==> src/rtl/alu_issue_ctrl.sv <==
// Issue/writeback controller for the tinyRISC ALU: accepts one instruction, reads
// operands, drives the ALU for one cycle and writes the result back or updates E/GT.
module alu_issue_ctrl #(
  parameter int DATA_W    = 32,
  parameter int RF_AW     = 4,
  parameter int RF_RD_LAT = 1
) (
  input  logic              clk,
  input  logic              rst_n,
  input  logic              instr_valid,
  output logic              instr_ready,
  input  logic [31:0]       instr,
  output logic [RF_AW-1:0]  rf_raddr1,
  output logic [RF_AW-1:0]  rf_raddr2,
  input  logic [DATA_W-1:0] rf_rdata1,
  input  logic [DATA_W-1:0] rf_rdata2,
  output logic              rf_we,
  output logic [RF_AW-1:0]  rf_waddr,
  output logic [DATA_W-1:0] rf_wdata,
  output logic [DATA_W-1:0] alu_a,
  output logic [DATA_W-1:0] alu_b,
  output logic [4:0]        alu_control,
  output logic [4:0]        alu_sel,
  input  logic [DATA_W-1:0] alu_result,
  output logic              flag_e,
  output logic              flag_gt,
  output logic              done,
  output logic              illegal
);

  typedef enum logic [2:0] {
    S_IDLE = 3'd0,
    S_READ = 3'd1,
    S_EXEC = 3'd2,
    S_WB   = 3'd3,
    S_ERR  = 3'd4
  } state_t;

  localparam logic [4:0] OP_CMP = 5'b00101;
  localparam logic [4:0] OP_NOT = 5'b01000;
  localparam logic [4:0] OP_MOV = 5'b01001;
  localparam logic [4:0] OP_LSL = 5'b01010;
  localparam logic [4:0] OP_LSR = 5'b01011;
  localparam logic [4:0] OP_ASR = 5'b01100;
  localparam logic [4:0] OP_NOP = 5'b01101;

  state_t             state;
  logic [4:0]         opc_q;
  logic               imm_en_q;
  logic [RF_AW-1:0]   rd_q;
  logic [17:0]        imm_q;
  logic [1:0]         rd_cnt;
  logic [DATA_W-1:0]  imm_ext;
  logic [DATA_W-1:0]  op2;
  logic               writes_rd;

  // Handshake: an instruction transfers on the rising edge where instr_valid and
  // instr_ready are both high; instr_ready is high exactly while the FSM is idle.
  assign instr_ready = (state == S_IDLE);
  assign alu_sel     = 5'd0;

  always_comb begin
    case (imm_q[17:16])
      2'b01:   imm_ext = {16'h0000, imm_q[15:0]};
      2'b10:   imm_ext = {imm_q[15:0], 16'h0000};
      default: imm_ext = {{16{imm_q[15]}}, imm_q[15:0]};
    endcase
  end

  assign op2       = imm_en_q ? imm_ext : rf_rdata2;
  assign writes_rd = (opc_q != OP_CMP) && (opc_q != OP_NOP);

  // ALU inputs are live only during EXEC so the ALU sees zeros whenever it is unused.
  always_comb begin
    alu_a       = '0;
    alu_b       = '0;
    alu_control = 5'd0;
    if (state == S_EXEC) begin
      case (opc_q)
        OP_NOT: begin
          alu_a       = op2;
          alu_b       = op2;
          alu_control = 5'b01000;
        end
        OP_MOV: begin
          alu_b       = op2;
          alu_control = 5'b00111;
        end
        OP_LSL: begin
          alu_a       = rf_rdata1;
          alu_b       = op2;
          alu_control = 5'b01001;
        end
        OP_LSR: begin
          alu_a       = rf_rdata1;
          alu_b       = op2;
          alu_control = 5'b01010;
        end
        OP_ASR: begin
          alu_a       = rf_rdata1;
          alu_b       = op2;
          alu_control = 5'b01011;
        end
        OP_NOP: begin
          alu_control = 5'd0;
        end
        default: begin
          alu_a       = rf_rdata1;
          alu_b       = op2;
          alu_control = opc_q;
        end
      endcase
    end
  end

  always_ff @(posedge clk or negedge rst_n) begin
    if (!rst_n) begin
      state     <= S_IDLE;
      opc_q     <= 5'd0;
      imm_en_q  <= 1'b0;
      rd_q      <= '0;
      imm_q     <= 18'd0;
      rd_cnt    <= 2'd0;
      rf_raddr1 <= '0;
      rf_raddr2 <= '0;
      rf_we     <= 1'b0;
      rf_waddr  <= '0;
      rf_wdata  <= '0;
      flag_e    <= 1'b0;
      flag_gt   <= 1'b0;
      done      <= 1'b0;
      illegal   <= 1'b0;
    end else begin
      rf_we    <= 1'b0;
      rf_waddr <= '0;
      rf_wdata <= '0;
      done     <= 1'b0;
      illegal  <= 1'b0;
      case (state)
        S_IDLE: begin
          if (instr_valid) begin
            opc_q     <= instr[31:27];
            imm_en_q  <= instr[26];
            rd_q      <= instr[25:22];
            imm_q     <= instr[17:0];
            rf_raddr1 <= instr[21:18];
            rf_raddr2 <= instr[17:14];
            rd_cnt    <= 2'd0;
            if (instr[31:27] <= OP_NOP) begin
              state <= S_READ;
            end else begin
              state   <= S_ERR;
              illegal <= 1'b1;
            end
          end
        end
        S_READ: begin
          if (rd_cnt == 2'(RF_RD_LAT - 1)) begin
            state <= S_EXEC;
          end else begin
            rd_cnt <= rd_cnt + 2'd1;
          end
        end
        S_EXEC: begin
          state <= S_WB;
          done  <= 1'b1;
          if (writes_rd) begin
            rf_we    <= 1'b1;
            rf_waddr <= rd_q;
            rf_wdata <= alu_result;
          end
          if (opc_q == OP_CMP) begin
            flag_e  <= (alu_result == '0);
            flag_gt <= (alu_result == DATA_W'(1));
          end
        end
        S_WB:    state <= S_IDLE;
        S_ERR:   state <= S_IDLE;
        default: state <= S_IDLE;
      endcase
    end
  end

endmodule

==> config.mk <==
export PLATFORM = ihp-sg13g2
export DESIGN_NAME = alu_issue_ctrl
export DESIGN_NICKNAME = d
export VERILOG_FILES = /design/src/rtl/alu_issue_ctrl.sv
export SDC_FILE = /design/constraint.sdc
export NUM_CORES = 1
export LEC_CHECK = 0
export BUFFER_PORTS_ARGS = -buffer_cell sg13g2_buf_2
export CORE_ASPECT_RATIO = 1.4
export CORE_UTILIZATION = 52
export CTS_BUF_LIST = sg13g2_buf_4
export CTS_CLUSTER_SIZE = 5
export DETAILED_ROUTE_END_ITERATION = 6
export HOLD_SLACK_MARGIN = 0.03
export PLACE_DENSITY_LB_ADDON = 0.12
export RECOVER_POWER = 50
export SLEW_MARGIN = 20
export SYNTH_ARGS = -nofsm -noshare
export SYNTH_HDL_FRONTEND = slang
export SYNTH_SLANG_ARGS = --single-unit
==> constraint.sdc <==
create_clock -name clk -period 2.6 [get_ports clk]
set_clock_uncertainty 0.1 [all_clocks]
set_input_delay 0.39 -clock clk [delete_from_list [all_inputs] [get_ports clk]]
set_output_delay 0.39 -clock clk [all_outputs]
set_load 0.05 [all_outputs]
==> results of run 1 <==
==> layer usage <==
metal / share of wire (%) / up-vias
Metal5: 0 / -
Metal4: 3.1 / 0
Metal3: 44 / 130
Metal2: 53 / 1893
Metal1: - / 2159
==> worst max path at each step <==
stage / to / slack (ns) / depth (start not counted)
floorplan: alu_a[21] / 0.93 / 8
global placement: alu_a[24] / 0.70 / 9
detailed placement: alu_a[28] / 0.63 / 9
CTS: alu_a[28] / 0.31 / 9
global route: alu_a[25] / 0.13 / 9
finish: alu_a[28] / 0.33 / 9
==> state kept, by name, indices dropped and copies added, names as in the netlist <==
signal / count
rd_cnt: 2
rd_q: 4
state: 3
flag_gt: 1
opc_q: 5
imm_q: 14
rf_waddr: 4
rf_wdata: 32
imm_en_q: 1
rf_we: 1
rf_raddr2: 4
rf_raddr1: 4
flag_e: 1
done: 1
illegal: 1
==> power by group through the flow <==
stage | clock network [mW] | registers (mW) | logic, mW
after floorplan | 0 | 2.67 | 1.93
after global placement | 0 | 2.42 | 2.72
after detailed placement | 0 | 2.42 | 2.76
after CTS | 0.506 | 2.41 | 2.76
after global routing | 0.549 | 2.44 | 2.90
final | 0.494 | 2.39 | 2.71
==> cell usage after synthesis, drive strengths merged <==
cell / count / share of area [%]
nor2: 58 / 5.5
inv: 22 / 1.9
nor4: 7 / 0.97
nand3: 17 / 2.0
nand3b: 1 / 0.16
nor2b: 22 / 2.5
and3: 1 / 0.16
tielo: 1 / 0.093
a21oi: 21 / 2.4
xor2: 2 / 0.37
and2: 39 / 4.5
nand2b: 6 / 0.76
buf: 46 / 8.6
o21ai: 34 / 3.9
dfrbpq: 78 / 49
a22oi: 3 / 0.42
mux2: 34 / 7.9
nand4: 3 / 0.42
or2: 5 / 0.58
a221oi: 15 / 2.8
nor3: 23 / 2.9
a21o: 2 / 0.32
nand2: 22 / 2.1
==> logic make-up (layout without fill, tap and decap cells) <==
logic type,count (synthesis),after routing,share of synthesized area (%)
AOI/OAI and AO/OA,75,75,9.89
xor gates and xnor gates,2,2,0.371
buffers and inverters,68,339,10.5
DFF,78,78,48.8
muxes,34,34,7.88
other,1,5,0.0927
and+or+nand+nor,204,204,22.5
==> worst max-delay path: stages, from the launching register on <==
cell and delay [ns]:
sg13g2_dfrbpq_1 0.23, sg13g2_nand2b_2 0.13, sg13g2_or2_1 0.16, sg13g2_buf_1 0.24
sg13g2_inv_16 0.06, sg13g2_buf_1 0.13, sg13g2_buf_1 0.18, sg13g2_nand3_1 0.12
sg13g2_o21ai_1 0.07, sg13g2_buf_2 0.18
==> area by class of cell <==
| cell class | count | area [µm²] |
|---|---|---|
| clock buffer | 17 | 247 |
| clock inverter | 2 | 10.9 |
| fill | 773 | 4850 |
| inverter | 22 | 149 |
| multi-input combinational | 315 | 3180 |
| sequential | 78 | 3820 |
| tie | 5 | 36.3 |
| timing repair buffer | 298 | 2520 |
==> stage by stage <==
| stage | worst slack [ns] | hold slack, ns | power (mW) | area, µm² |
|---|---|---|---|---|
| 6_report | 0.333 | 0.159 | 5.60 | 9970 |
| 5_1_grt | 0.129 | 0.122 | 5.88 | 9970 |
| 4_1_cts | 0.309 | 0.145 | 5.68 | 10100 |
| 3_5_place_dp | 0.630 | 0.164 | 5.18 | 9810 |
| 3_3_place_gp | 0.700 | 0.165 | 5.14 | 9810 |
| 2_1_floorplan | 0.933 | 0.155 | 4.60 | 7860 |
==> results by stage, run 1 <==
Floorplan:
- The die covers 25000 µm².
- The floorplan step defined a core boundary enclosing between 10000 and 15000 µm².
- The starting density of the core is 52.8%.
- The floorplan step set the die width to approximately 140 µm.
- The number of cell rows is 38.
- The number of top-level design ports is around 260.
- The height of the die is 180 µm.
- For this floorplan the total number of well-tap instances is 0.

Layout:
- The post-route netlist has between 30% and 40% of its cells at a drive strength greater than 1.
- The count of antenna diodes in the layout is 0.
- Leaving out fill and tap cells, the most frequent cell in the layout is sg13g2_buf_2.
- In the layout the commonest cells are sg13g2_buf_2 (199), sg13g2_buf_1 (99), sg13g2_dfrbpq_1 (78), sg13g2_nor2_1 (56), sg13g2_and2_1 (39).
- The layout net count is about 870.
- The final standard cell count with taps included and fillers excluded is 737.
- Once layout is complete, the utilization of the core stands at 67.3%.
- Relative to the synthesized area, the layout overhead comes to 27.3%.

Clock tree:
- The H-tree depth is 4.
- The number of post-CTS setup repair buffers is 0.
- The post-cts repair resize count is 0.
- The count of hold-fix buffers inserted at cts is 0.
- The tree built by TritonCTS fans out to 78 sinks.
- The TritonCTS clock tree is built.
- The clock transition at the registers of the reported paths is ~0.040 ns.
- The clock root buffer master is sg13g2_buf_4.
- For the worst-skew pair, the clock arrives at the later sink with an insertion delay of 0.28 ns.
- The number of buffers created by CTS is 17.
- The longest clock path from root to sink contains 2 buffers.

Synth:
- The number of synthesized register bits is 78.
- The mapped cell area is between 7000 and 8000 µm².
- Synthesis produced 462 cells.
- The count of different cell masters after synthesis is 31.
- A synthesized cell averages 16.9 µm².
- Sequential cells were found to cover 48.8% of the synthesized design area.
- For this run, the number of Yosys warnings is 1.

Pwr:
- Internal power comes to approximately 3.3 mW.
- In this run the power spent charging and discharging nets is 2.30 mW.
- The clock share of power is 8.8%.
- In this run the static leakage power is around 360 nW.
- Across the VDD grid, the largest voltage drop is 0.00486 V.
- The combinational group share of total power is around half.
- The sequential share of power is 42.7%.
- The total power per unit cell area is roughly 560 nW/µm².
- Of the total power, the share spent switching nets is 41.1%.

Detailed routing:
- The remaining routing DRC violations is 0.
- The post-detailed-routing wire length is 20.8 mm.
- The detailed router finished its first iteration with 399 violations.
- In the final routing, the length of wire on Metal2 measures around 11 mm.
- The Metal3 routed wirelength is 9.17 mm.
- The number of nets still failing antenna checks after routing is 0.
- The average wire length per cell after detail routing is between 20 and 30 µm.
- The final route contains 4182 vias.
- Detailed routing placed a total of 649 µm of wire on Metal4.
- The detailed-routing iteration count for the pre-antenna-repair pass is 5.
- Dividing the detail-routed via count by the number of cells gives 5.67.

Timing:
- Based on the critical path, the design can be clocked at up to approximately 440 MHz.
- The share of the clock period used by the worst path is 87.2%.
- Setup repair after global routing left no endpoint under its margin.
- The number of max-fanout violations in the final report was 1.
- The final critical-path required period is approximately 2.3 ns.
- In this run the tightest slew margin relative to its limit is 86.3%.
- The number of failing hold endpoints at the final stage is 0.
- At the pin with the least slew margin, the transition time is 0.344 ns.
- For the final routed database, the setup TNS stands at 0 ns.
- The number of slew-limit violations in the final report came to 0.
- The total of endpoints with negative setup slack in the final report is 0.

Run status:
- The final reports fail on max-fanout violations.
- The flow ran to the end, but the final reports show violations.

Setup path:
- The path type of the worst setup path is reg -> out.
- Along the worst path, the maximum fanout reaches 8.
- The terminus of the critical flop-to-flop path is rf_wdata[30]$_DFF_PN0_.
- The critical path startpoint is state[0]$_DFFE_PN0P_.
- The critical path data required time is 2.11 ns.
- The arrival time reported for the critical path endpoint is between 1.5 and 2 ns.
- The count of cells along the worst register-to-register path is 7.
- In this run the critical register-to-register path is launched from state[0]$_DFFE_PN0P_.
- STA classifies the critical path startpoint as a register.
- The register-to-register path setup slack is 0.97 ns.
- The worst setup path is captured at a primary output.

Min path:
- The path with the worst hold slack has its endpoint at rf_wdata[2]$_DFF_PN0_.
- In this run the most critical hold path is launched from alu_result[2].
- The class of the tightest hold or removal check is in -> reg.
- The number of stages on the worst hold path is 2.

Global route:
- Global routing used 0% of the available Metal4 tracks.
- The global routing usage on Metal2 is 29.4%.
- The global-route wire length before repair is 31.1 mm.
- The number of antenna violations at the first check in global routing is 0.
- Entering global routing, the biggest net connects 17 pins.
- Across every metal layer, demand over resource in global routing totals 11.3%.
- After global routing, the most crowded layer is Metal2.
- Global routing consumed, on the Metal3 layer, 17.0% of the routing resources.
- Summed over all layers, the global routing overflow is 0.
- The number of global-route vias before repair came to 4188.

Placement:
- Summed over all nets, the half-perimeter wirelength after detailed placement is approximately 18 mm.
- The weighted congestion at the end of routability-driven global placement is 0.639.
- The count of input and output buffers is 249.
- The number of cells after detailed placement is 718.

Flow run:
- The tool flagged a number of max-cap violations equal to 0.
Power figures use the tool's default switching activity.
==> run 2, diff against run 1 <==
--- a/config.mk
+++ b/config.mk
@@ -8,7 +8,7 @@
 export BUFFER_PORTS_ARGS = -buffer_cell sg13g2_buf_2
 export CORE_ASPECT_RATIO = 1.4
 export CORE_UTILIZATION = 52
-export CTS_BUF_LIST = sg13g2_buf_4
+export CTS_BUF_LIST = sg13g2_buf_2 sg13g2_buf_4 sg13g2_buf_8
 export CTS_CLUSTER_SIZE = 5
 export DETAILED_ROUTE_END_ITERATION = 6
 export HOLD_SLACK_MARGIN = 0.03
==> results by stage, run 2 (synthesis results as in run 1) <==
Global route:
- The global-route usage over all layers came to 11.3% (+0.056 points).
- The maximum number of pins on one net before global-route repair was 17 (unchanged).
- The number of antenna violations at the first check in global routing is 0 (unchanged).
- The total congestion overflow came to 0 (unchanged).
- The global-route wire length before repair is 31.2 mm (+0.35%).
- The number of global-route vias before repair was 4202 (+0.33%).

Setup path:
- The path type of the worst setup path is reg -> out.
- The count of cells along the worst register-to-register path is 7 (unchanged).
- The critical path data required time is 2.11 ns (about the same).
- STA classifies the critical path endpoint as a primary output.
- The peak fanout along the critical path is 8 (unchanged).
- The arrival time reported for the critical path endpoint is 1.71 ns (-0.07 ns).
- The worst setup path is launched from a register.

Layout:
- In the layout the commonest cells are sg13g2_buf_2 (198), sg13g2_buf_1 (100), sg13g2_dfrbpq_1 (78), sg13g2_nor2_1 (56), sg13g2_and2_1 (39).
- The flip-flop count of the largest register after layout was 32 (unchanged).
- The share of layout cells above drive strength 1 was 30.1% (-0.14 points).
- The largest registers in the layout are rf_wdata x32, imm_q x14, opc_q x5.
- The register with the most flip-flops is rf_wdata.
- The most common library cell in the layout ignoring fill and taps is sg13g2_buf_2.
- The area growth from synthesis to layout is 29.3%.
- The layout net count is 868 (unchanged).
- The final standard cell utilization of the core is 68.3% (+1.0 points).
- The number of inserted filler cells in the final layout is 761 (-1.6%).
- The final standard cell count with taps included and fillers excluded is 737 (unchanged).
- The count of antenna diodes in the layout is 0 (unchanged).

Floorplan:
- The well tap count is 0 (unchanged).
- The number of top-level design ports is 255 (unchanged).
- The height of the die came to 180 µm (unchanged).
- The area of the die came to 25000 µm² (unchanged).
- The number of cell rows was 38 (unchanged).
- The die width is 139 µm (unchanged).
- The standard cell core area came to 14800 µm² (unchanged).
- The starting density of the core is 52.8% (unchanged).

Clock tree:
- The post-cts repair resize count came to 0 (unchanged).
- The number of buffers created by CTS came to 17 (unchanged).
- The clock sink total is 78 (unchanged).
- The latest clock arrival within the worst-skew pair is 0.23 ns (-0.05 ns).
- The count of hold-fix buffers inserted at cts was 0 (unchanged).
- TritonCTS built the clock tree.
- The H-tree depth was 4 (unchanged).
- The deepest clock path buffer count is 2 (unchanged).
- CTS placed an instance of sg13g2_buf_8 at the clock tree root.
- The number of post-CTS setup repair buffers is 0 (unchanged).
- The clock transition at the registers of the reported paths is 0.03 ns (about the same).

Timing:
- The total of endpoints with negative setup slack in the final report was 0 (unchanged).
- The final-layout setup total negative slack came to 0 ns (unchanged).
- The headroom to the max-slew limit is 86.0% (-0.32 points).
- The number of max-fanout violations in the final report was 1 (unchanged).
- Setup repair after global routing left no endpoint under its margin.
- The pin slew with the least headroom to its limit is 0.352 ns (+0.00803 ns).
- The number of failing hold endpoints at the final stage is 0 (unchanged).
- The timing-limited maximum frequency is 454 MHz (+2.9%).
- The share of the clock period used by the worst path is 84.7% (-2.5 points).
- The final critical-path required period was 2.20 ns (-0.0648 ns).
- The number of slew-limit violations in the final report is 0 (unchanged).
- The minimum setup slack in the final design is 0.398 ns (+0.0648 ns).

Placement:
- The detailed placement HPWL is 17.9 mm (unchanged).
- The count of input and output buffers came to 249 (unchanged).
- The number of cells after detailed placement came to 718 (unchanged).
- The weighted congestion at the end of routability-driven global placement is 0.639 (unchanged).
- The worst setup slack before clock tree synthesis came to 0.630 ns (unchanged).

Pwr:
- The highest ir drop seen on vdd came to 0.00503 V (+3.5%).
- The total power per unit cell area is 582 nW/µm² (+3.5%).
- The post-route total power came to 5.89 mW (+5.1%).
- The static leakage is 358 nW (-0.76%).

Detailed routing:
- The detailed-routing iteration count for the pre-antenna-repair pass is 4 (-1).
- The remaining routing DRC violations is 0 (unchanged).
- The post-detailed-routing wire length came to 20.8 mm (about the same).
- The number of DRC markers in iteration 0 is 345 (-14%).
- The average wire length per cell after detail routing is 28.2 µm (about the same).
- The total vias in the final route came to 4161 (-0.50%).
- The number of nets still failing antenna checks after routing is 0 (unchanged).
- The detailed-route vias per instance is 5.65 (-0.50%).

Min path:
- In this run the worst hold path is classified as reg -> reg.
- The number of stages on the worst hold path came to 1 (-1).

Run status:
- The run finished, with violations left.
- The checks that failed: max-fanout violations.

Flow run:
- The count of maximum capacitance violations is 0 (unchanged).
-- run 2: path summary, 6_finish.rpt --
path	from	end	slack [ns]
min in group asynchronous	rst_n	rf_wdata[22]$_DFF_PN0_	0.38
worst min register to register	rd_q[0]$_DFFE_PN0P_	rf_waddr[0]$_DFF_PN0_	0.17
max in group asynchronous	rst_n	rf_raddr2[0]$_DFFE_PN0P_	1.32
worst min-delay path	rd_q[0]$_DFFE_PN0P_	rf_waddr[0]$_DFF_PN0_	0.17
worst max register to register	state[0]$_DFFE_PN0P_	rf_wdata[30]$_DFF_PN0_	0.98
worst max-delay path	state[0]$_DFFE_PN0P_	alu_a[28]	0.40
-- run 2: worst max-delay path, stage by stage (launching register included) --
cell and delay [ns]:
sg13g2_dfrbpq_1 0.22, sg13g2_nand2b_2 0.13, sg13g2_or2_1 0.16, sg13g2_buf_1 0.24, sg13g2_inv_16 0.06, sg13g2_buf_1 0.13, sg13g2_buf_1 0.18, sg13g2_nand3_1 0.11
sg13g2_o21ai_1 0.07, sg13g2_buf_2 0.18
-- run 2: layout make-up --
type                       instances  area, µm²  area share [%]
clock buffer                      17        401            3.96
clock inverter                     2       10.9           0.108
inverter                          22        149            1.47
multi-input combinational        315       3180            31.4
sequential                        78       3820            37.7
tie                                5       36.3           0.358
timing repair buffer             298       2520            24.9
-- run 2: where the power goes --
group	internal [mW]	total (mW)	switching, mW
logic	0.843	2.71	1.87
clock network	0.477	0.775	0.298
registers	2.22	2.40	0.178
total	3.54	5.89	2.34
-- run 2: layer usage --
layer	global-route usage [%]	vias up	wire length (µm)
Metal1	-	2159	-
Metal2	29.4	1867	10800
Metal3	17.1	130	9170
Metal4	0.202	5	791
Metal5	0	-	13
-- run 2: through the flow --
stage	instance area, µm²	hold WS [ns]
after CTS	10200	0.173
after detailed placement	9810	0.164
after global routing	10100	0.183
final	10100	0.172
after global placement	9810	0.165
after floorplan	7860	0.155
==> run 3, diff against run 2 <==
--- a/config.mk
+++ b/config.mk
@@ -5,9 +5,10 @@
 export SDC_FILE = /design/constraint.sdc
 export NUM_CORES = 1
 export LEC_CHECK = 0
+export ABC_AREA = 1
 export BUFFER_PORTS_ARGS = -buffer_cell sg13g2_buf_2
 export CORE_ASPECT_RATIO = 1.4
-export CORE_UTILIZATION = 52
+export CORE_UTILIZATION = 44
 export CTS_BUF_LIST = sg13g2_buf_2 sg13g2_buf_4 sg13g2_buf_8
 export CTS_CLUSTER_SIZE = 5
 export DETAILED_ROUTE_END_ITERATION = 6
==> constraint.sdc (replaced) <==
create_clock -name clk -period 1.9 [get_ports clk]
set_clock_uncertainty 0.1 [all_clocks]
set_input_delay 0.285 -clock clk [delete_from_list [all_inputs] [get_ports clk]]
set_output_delay 0.285 -clock clk [all_outputs]
set_load 0.05 [all_outputs]
==> results by stage, run 3 <==
Setup path:
- The count of cells along the worst register-to-register path is 7 (unchanged).
- The nature of the critical path endpoint is a primary output.
- On the critical path, the stage with the largest delay is an instance of sg13g2_dfrbpq_1.
- The peak fanout along the critical path is 8 (unchanged).
- The register-to-register path setup slack is 0.58 ns (-0.40 ns).
- The dominant delay contributor by cell family on the critical path is buffers and inverters.
- The critical path is of the reg -> out type.
- Traced cell by cell, the critical path runs through inv_4, nand3_1, nor2b_2, buf_8, buf_1, nand2b_1, a21oi_2, buf_2.
- The number of buffer and inverter stages on the critical path was 4 (-1).
- The critical path data required time is 1.51 ns (-0.60 ns).
- The worst stage delay on the critical path was 0.22 ns (-0.02 ns).
- The origin of the critical flop-to-flop path is opc_q[0]$_DFFE_PN0P_.
- The terminus of the critical flop-to-flop path is rf_wdata[25]$_DFF_PN0_.
- The worst setup path is launched from a register.
- The arrival time reported for the critical path endpoint was 1.39 ns (-0.32 ns).

Detailed routing:
- The post-detailed-routing wire length came to 22.0 mm (+5.6%).
- The detailed-route vias per instance is 5.16 (-8.7%).
- The detailed-routing iteration count for the pre-antenna-repair pass was 6 (+2).
- The remaining routing DRC violations is 0 (unchanged).
- The number of nets still failing antenna checks after routing is 0 (unchanged).
- The total vias in the final route is 4229 (+1.6%).
- The routed length on Metal2 came to 11.4 mm (+4.7%).
- The average wire length per cell after detail routing is 26.8 µm (-5.1%).
- The Metal3 routed wirelength came to 10.4 mm (+13%).
- The number of DRC markers in iteration 0 is 185 (-46%).
- The wire length on Metal4 came to 241 µm (-70%).

Synth:
- The number of synthesis warnings is 1 (unchanged).
- The average instance area after synthesis is 15.8 µm² (-6.5%).
- By count the netlist is led by sg13g2_dfrbpq_1 (78), sg13g2_nand2_1 (76), sg13g2_nor2_1 (61).
- The gate count of the mapped netlist was 527 (+14%).
- The mapped cell area is 8350 µm² (+6.7%).
- The register area share after synthesis is 45.8% (-3.1 points).
- By area the synthesized netlist is led by sg13g2_dfrbpq_1 (46%), sg13g2_nand2_1 (6.6%), sg13g2_nor2b_1 (5.9%).
- Of all cell types, the one taking the most synthesized area is sg13g2_dfrbpq_1.
- The number of synthesized register bits is 78 (unchanged).
- The leading register cell type out of synthesis is sg13g2_dfrbpq_1.
- The fraction of post-synthesis cell area in the top cell type by area was 45.8% (-3.1 points).
- The count of different cell masters after synthesis is 29 (-6.5%).
- The most instantiated library cell after synthesis is sg13g2_dfrbpq_1.

Timing:
- The worst path needs 1.77 ns of the cycle, external delays included.
- The pin slew with the least headroom to its limit is 0.253 ns (-0.0988 ns).
- The final-layout setup total negative slack is 0 ns (unchanged).
- The number of max-fanout violations in the final report is 1 (unchanged).
- The number of slew-limit violations in the final report is 0 (unchanged).
- The number of failing hold endpoints at the final stage is 0 (unchanged).
- Setup repair after global routing left no endpoint under its margin.
- The total of endpoints with negative setup slack in the final report is 0 (unchanged).
- The minimum setup slack in the final design is 0.128 ns (-0.270 ns).
- The headroom to the max-slew limit was 89.9% (+3.9 points).
- The share of the clock period used by the worst path is 93.3%.
- For this run, the top clock speed supported by timing is ~560 MHz.
- The worst hold slack across all endpoints came to 0.114 ns (-0.0576 ns).

Layout:
- The area growth from synthesis to layout is 28.9%.
- The layout net count is 951 (+9.6%).
- The register with the most flip-flops is rf_wdata.
- The most common library cell in the layout ignoring fill and taps is sg13g2_buf_2.
- The share of layout cells above drive strength 1 is 36.8% (+6.7 points).
- The final standard cell utilization of the core was 58.4% (-9.9 points).
- The top cell types in the final layout, fill and taps aside, are sg13g2_buf_2 (207), sg13g2_buf_1 (103), sg13g2_dfrbpq_1 (78), sg13g2_nand2_1 (76), sg13g2_nor2_1 (61).
- The number of inserted filler cells in the final layout is 1087 (+43%).
- The area occupied by multi-input gates is 3580 µm² (+13%).
- The count of antenna diodes in the layout came to 0 (unchanged).
- The flip-flop count of the largest register after layout is 32 (unchanged).
- The flip-flop and latch area came to 3820 µm² (unchanged).
- The largest registers in the layout are rf_wdata x32, imm_q x14, opc_q x5.

Floorplan:
- The well tap count was 0 (unchanged).
- The number of cell rows came to 42 (+11%).
- The area of the die is 30000 µm² (+20%).
- The number of top-level design ports is 255 (unchanged).
- The die width is 151 µm (+9.2%).
- The starting density of the core is 45.3% (-7.5 points).
- The height of the die is 198 µm (+9.9%).
- The standard cell core area came to 18400 µm² (+24%).

Min path:
- The destination of the worst hold path is rf_wdata[30]$_DFF_PN0_.
- The number of stages on the worst hold path is 2 (+1).
- The class of the tightest hold or removal check is in -> reg.
- The worst hold path begins at alu_result[30].

Clock tree:
- The number of buffers created by CTS is 17 (unchanged).
- The clock transition at the registers of the reported paths is 0.03 ns (about the same).
- The TritonCTS clock tree is built.
- The deepest clock path buffer count came to 2 (unchanged).
- The count of hold-fix buffers inserted at cts is 0 (unchanged).
- The clock sink total is 78 (unchanged).
- The latest clock arrival within the worst-skew pair is 0.22 ns (about the same).
- The tree is rooted in a sg13g2_buf_8.
- The H-tree depth was 4 (unchanged).

Placement:
- The detailed placement HPWL was 19.3 mm (+7.5%).
- The count of input and output buffers is 249 (unchanged).
- The worst setup slack before clock tree synthesis is 0.250 ns (-0.380 ns).
- The weighted congestion at the end of routability-driven global placement came to 0.638 (-0.11%).

Pwr:
- The total power per unit cell area is 737 nW/µm² (+27%).
- The highest ir drop seen on vdd is 0.0150 V (+200%).
- The post-route total power is 7.93 mW (+35%).
- The static leakage is 538 nW (+50%).

Global route:
- The maximum number of pins on one net before global-route repair is 17 (unchanged).
- The total congestion overflow is 0 (unchanged).
- The global-route usage over all layers is 9.85% (-1.5 points).
- The number of global-route vias before repair is 4581 (+9.0%).
- The global-route wire length before repair is 32.7 mm (+4.9%).
- The layer flagged by global routing as most heavily used is Metal2.
- The global routing usage on Metal2 is 24.3% (-5.1 points).
- The Metal3 demand-to-capacity share in global routing is 16.1% (-1.0 points).
- The number of antenna violations at the first check in global routing is 0 (unchanged).
- The routing usage on Metal4 is 0% (-0.20 points).

Run status:
- The run finished, with violations left.
- The final reports fail on max-fanout violations.

Flow run:
- The count of maximum capacitance violations is 0 (unchanged).
run 3: worst reg2reg max path, delay by kind of cell, from the launching register on:
kind	cells	stage delay [ns]
AO/OA/AOI/OAI	1	0.11
buffers and inverters	4	0.58
flip-flops	1	0.21
AND/OR/NAND/NOR	2	0.19
run 3: power by group:
| group | internal [mW] | switching [mW] | total [mW] |
|---|---|---|---|
| clock network | 0.653 | 0.404 | 1.06 |
| registers | 2.97 | 0.184 | 3.16 |
| logic | 1.21 | 2.51 | 3.72 |
| total | 4.83 | 3.10 | 7.93 |
run 3: timing repair:
action | CTS | global route
gates resized for setup | 0 | 7
setup buffers | 2 | 1
setup endpoints to repair | 1 | 44
run 3: cell type report:
cell class              count  area share [%]
repair buffers            313            24.9
clock buffers              17            3.72
inverters                  40            2.17
flip-flops and latches     78            35.5
clock inverters             2           0.101
tie cells                   5           0.337
multi-input cells         365            33.3
run 3: cells by family (layout without fill, tap and decap cells):
kind of cell / Yosys count / count (layout) / synth area share [%]
AOI/OAI and AO/OA: 85 / 85 / 11.8
DFF: 78 / 78 / 45.8
and+or+nand+nor: 255 / 255 / 25.7
other: 1 / 5 / 0.0869
buffers and inverters: 83 / 372 / 11.3
xor gates and xnor gates: 1 / 1 / 0.174
muxes: 24 / 24 / 5.21
run 3: stage by stage:
step                cells  cell area (µm²)
floorplan             531             8380
global route          820            10800
detailed placement    798            10400
global placement      798            10400
finish                820            10800
CTS                   819            10800
run 3: worst max-delay path by stage:
stage / startpoint / end / slack (ns) / cells after the start
finish: opc_q[2]$_DFFE_PN0P_ / alu_a[10] / 0.13 / 8
global route: opc_q[2]$_DFFE_PN0P_ / alu_a[10] / 0.0003 / 8
CTS: imm_en_q$_DFFE_PN0P_ / alu_a[6] / 0.02 / 8
detailed placement: opc_q[0]$_DFFE_PN0P_ / alu_b[22] / 0.25 / 8
global placement: imm_en_q$_DFFE_PN0P_ / alu_a[7] / 0.32 / 8
floorplan: opc_q[2]$_DFFE_PN0P_ / alu_a[16] / 0.50 / 7
run 3: per-layer routing:
metal / part of all wire [%] / vias to the layer above
Metal3: 47 / 39
Metal5: 0 / -
Metal1: - / 2311
Metal2: 52 / 1879
Metal4: 1.1 / 0
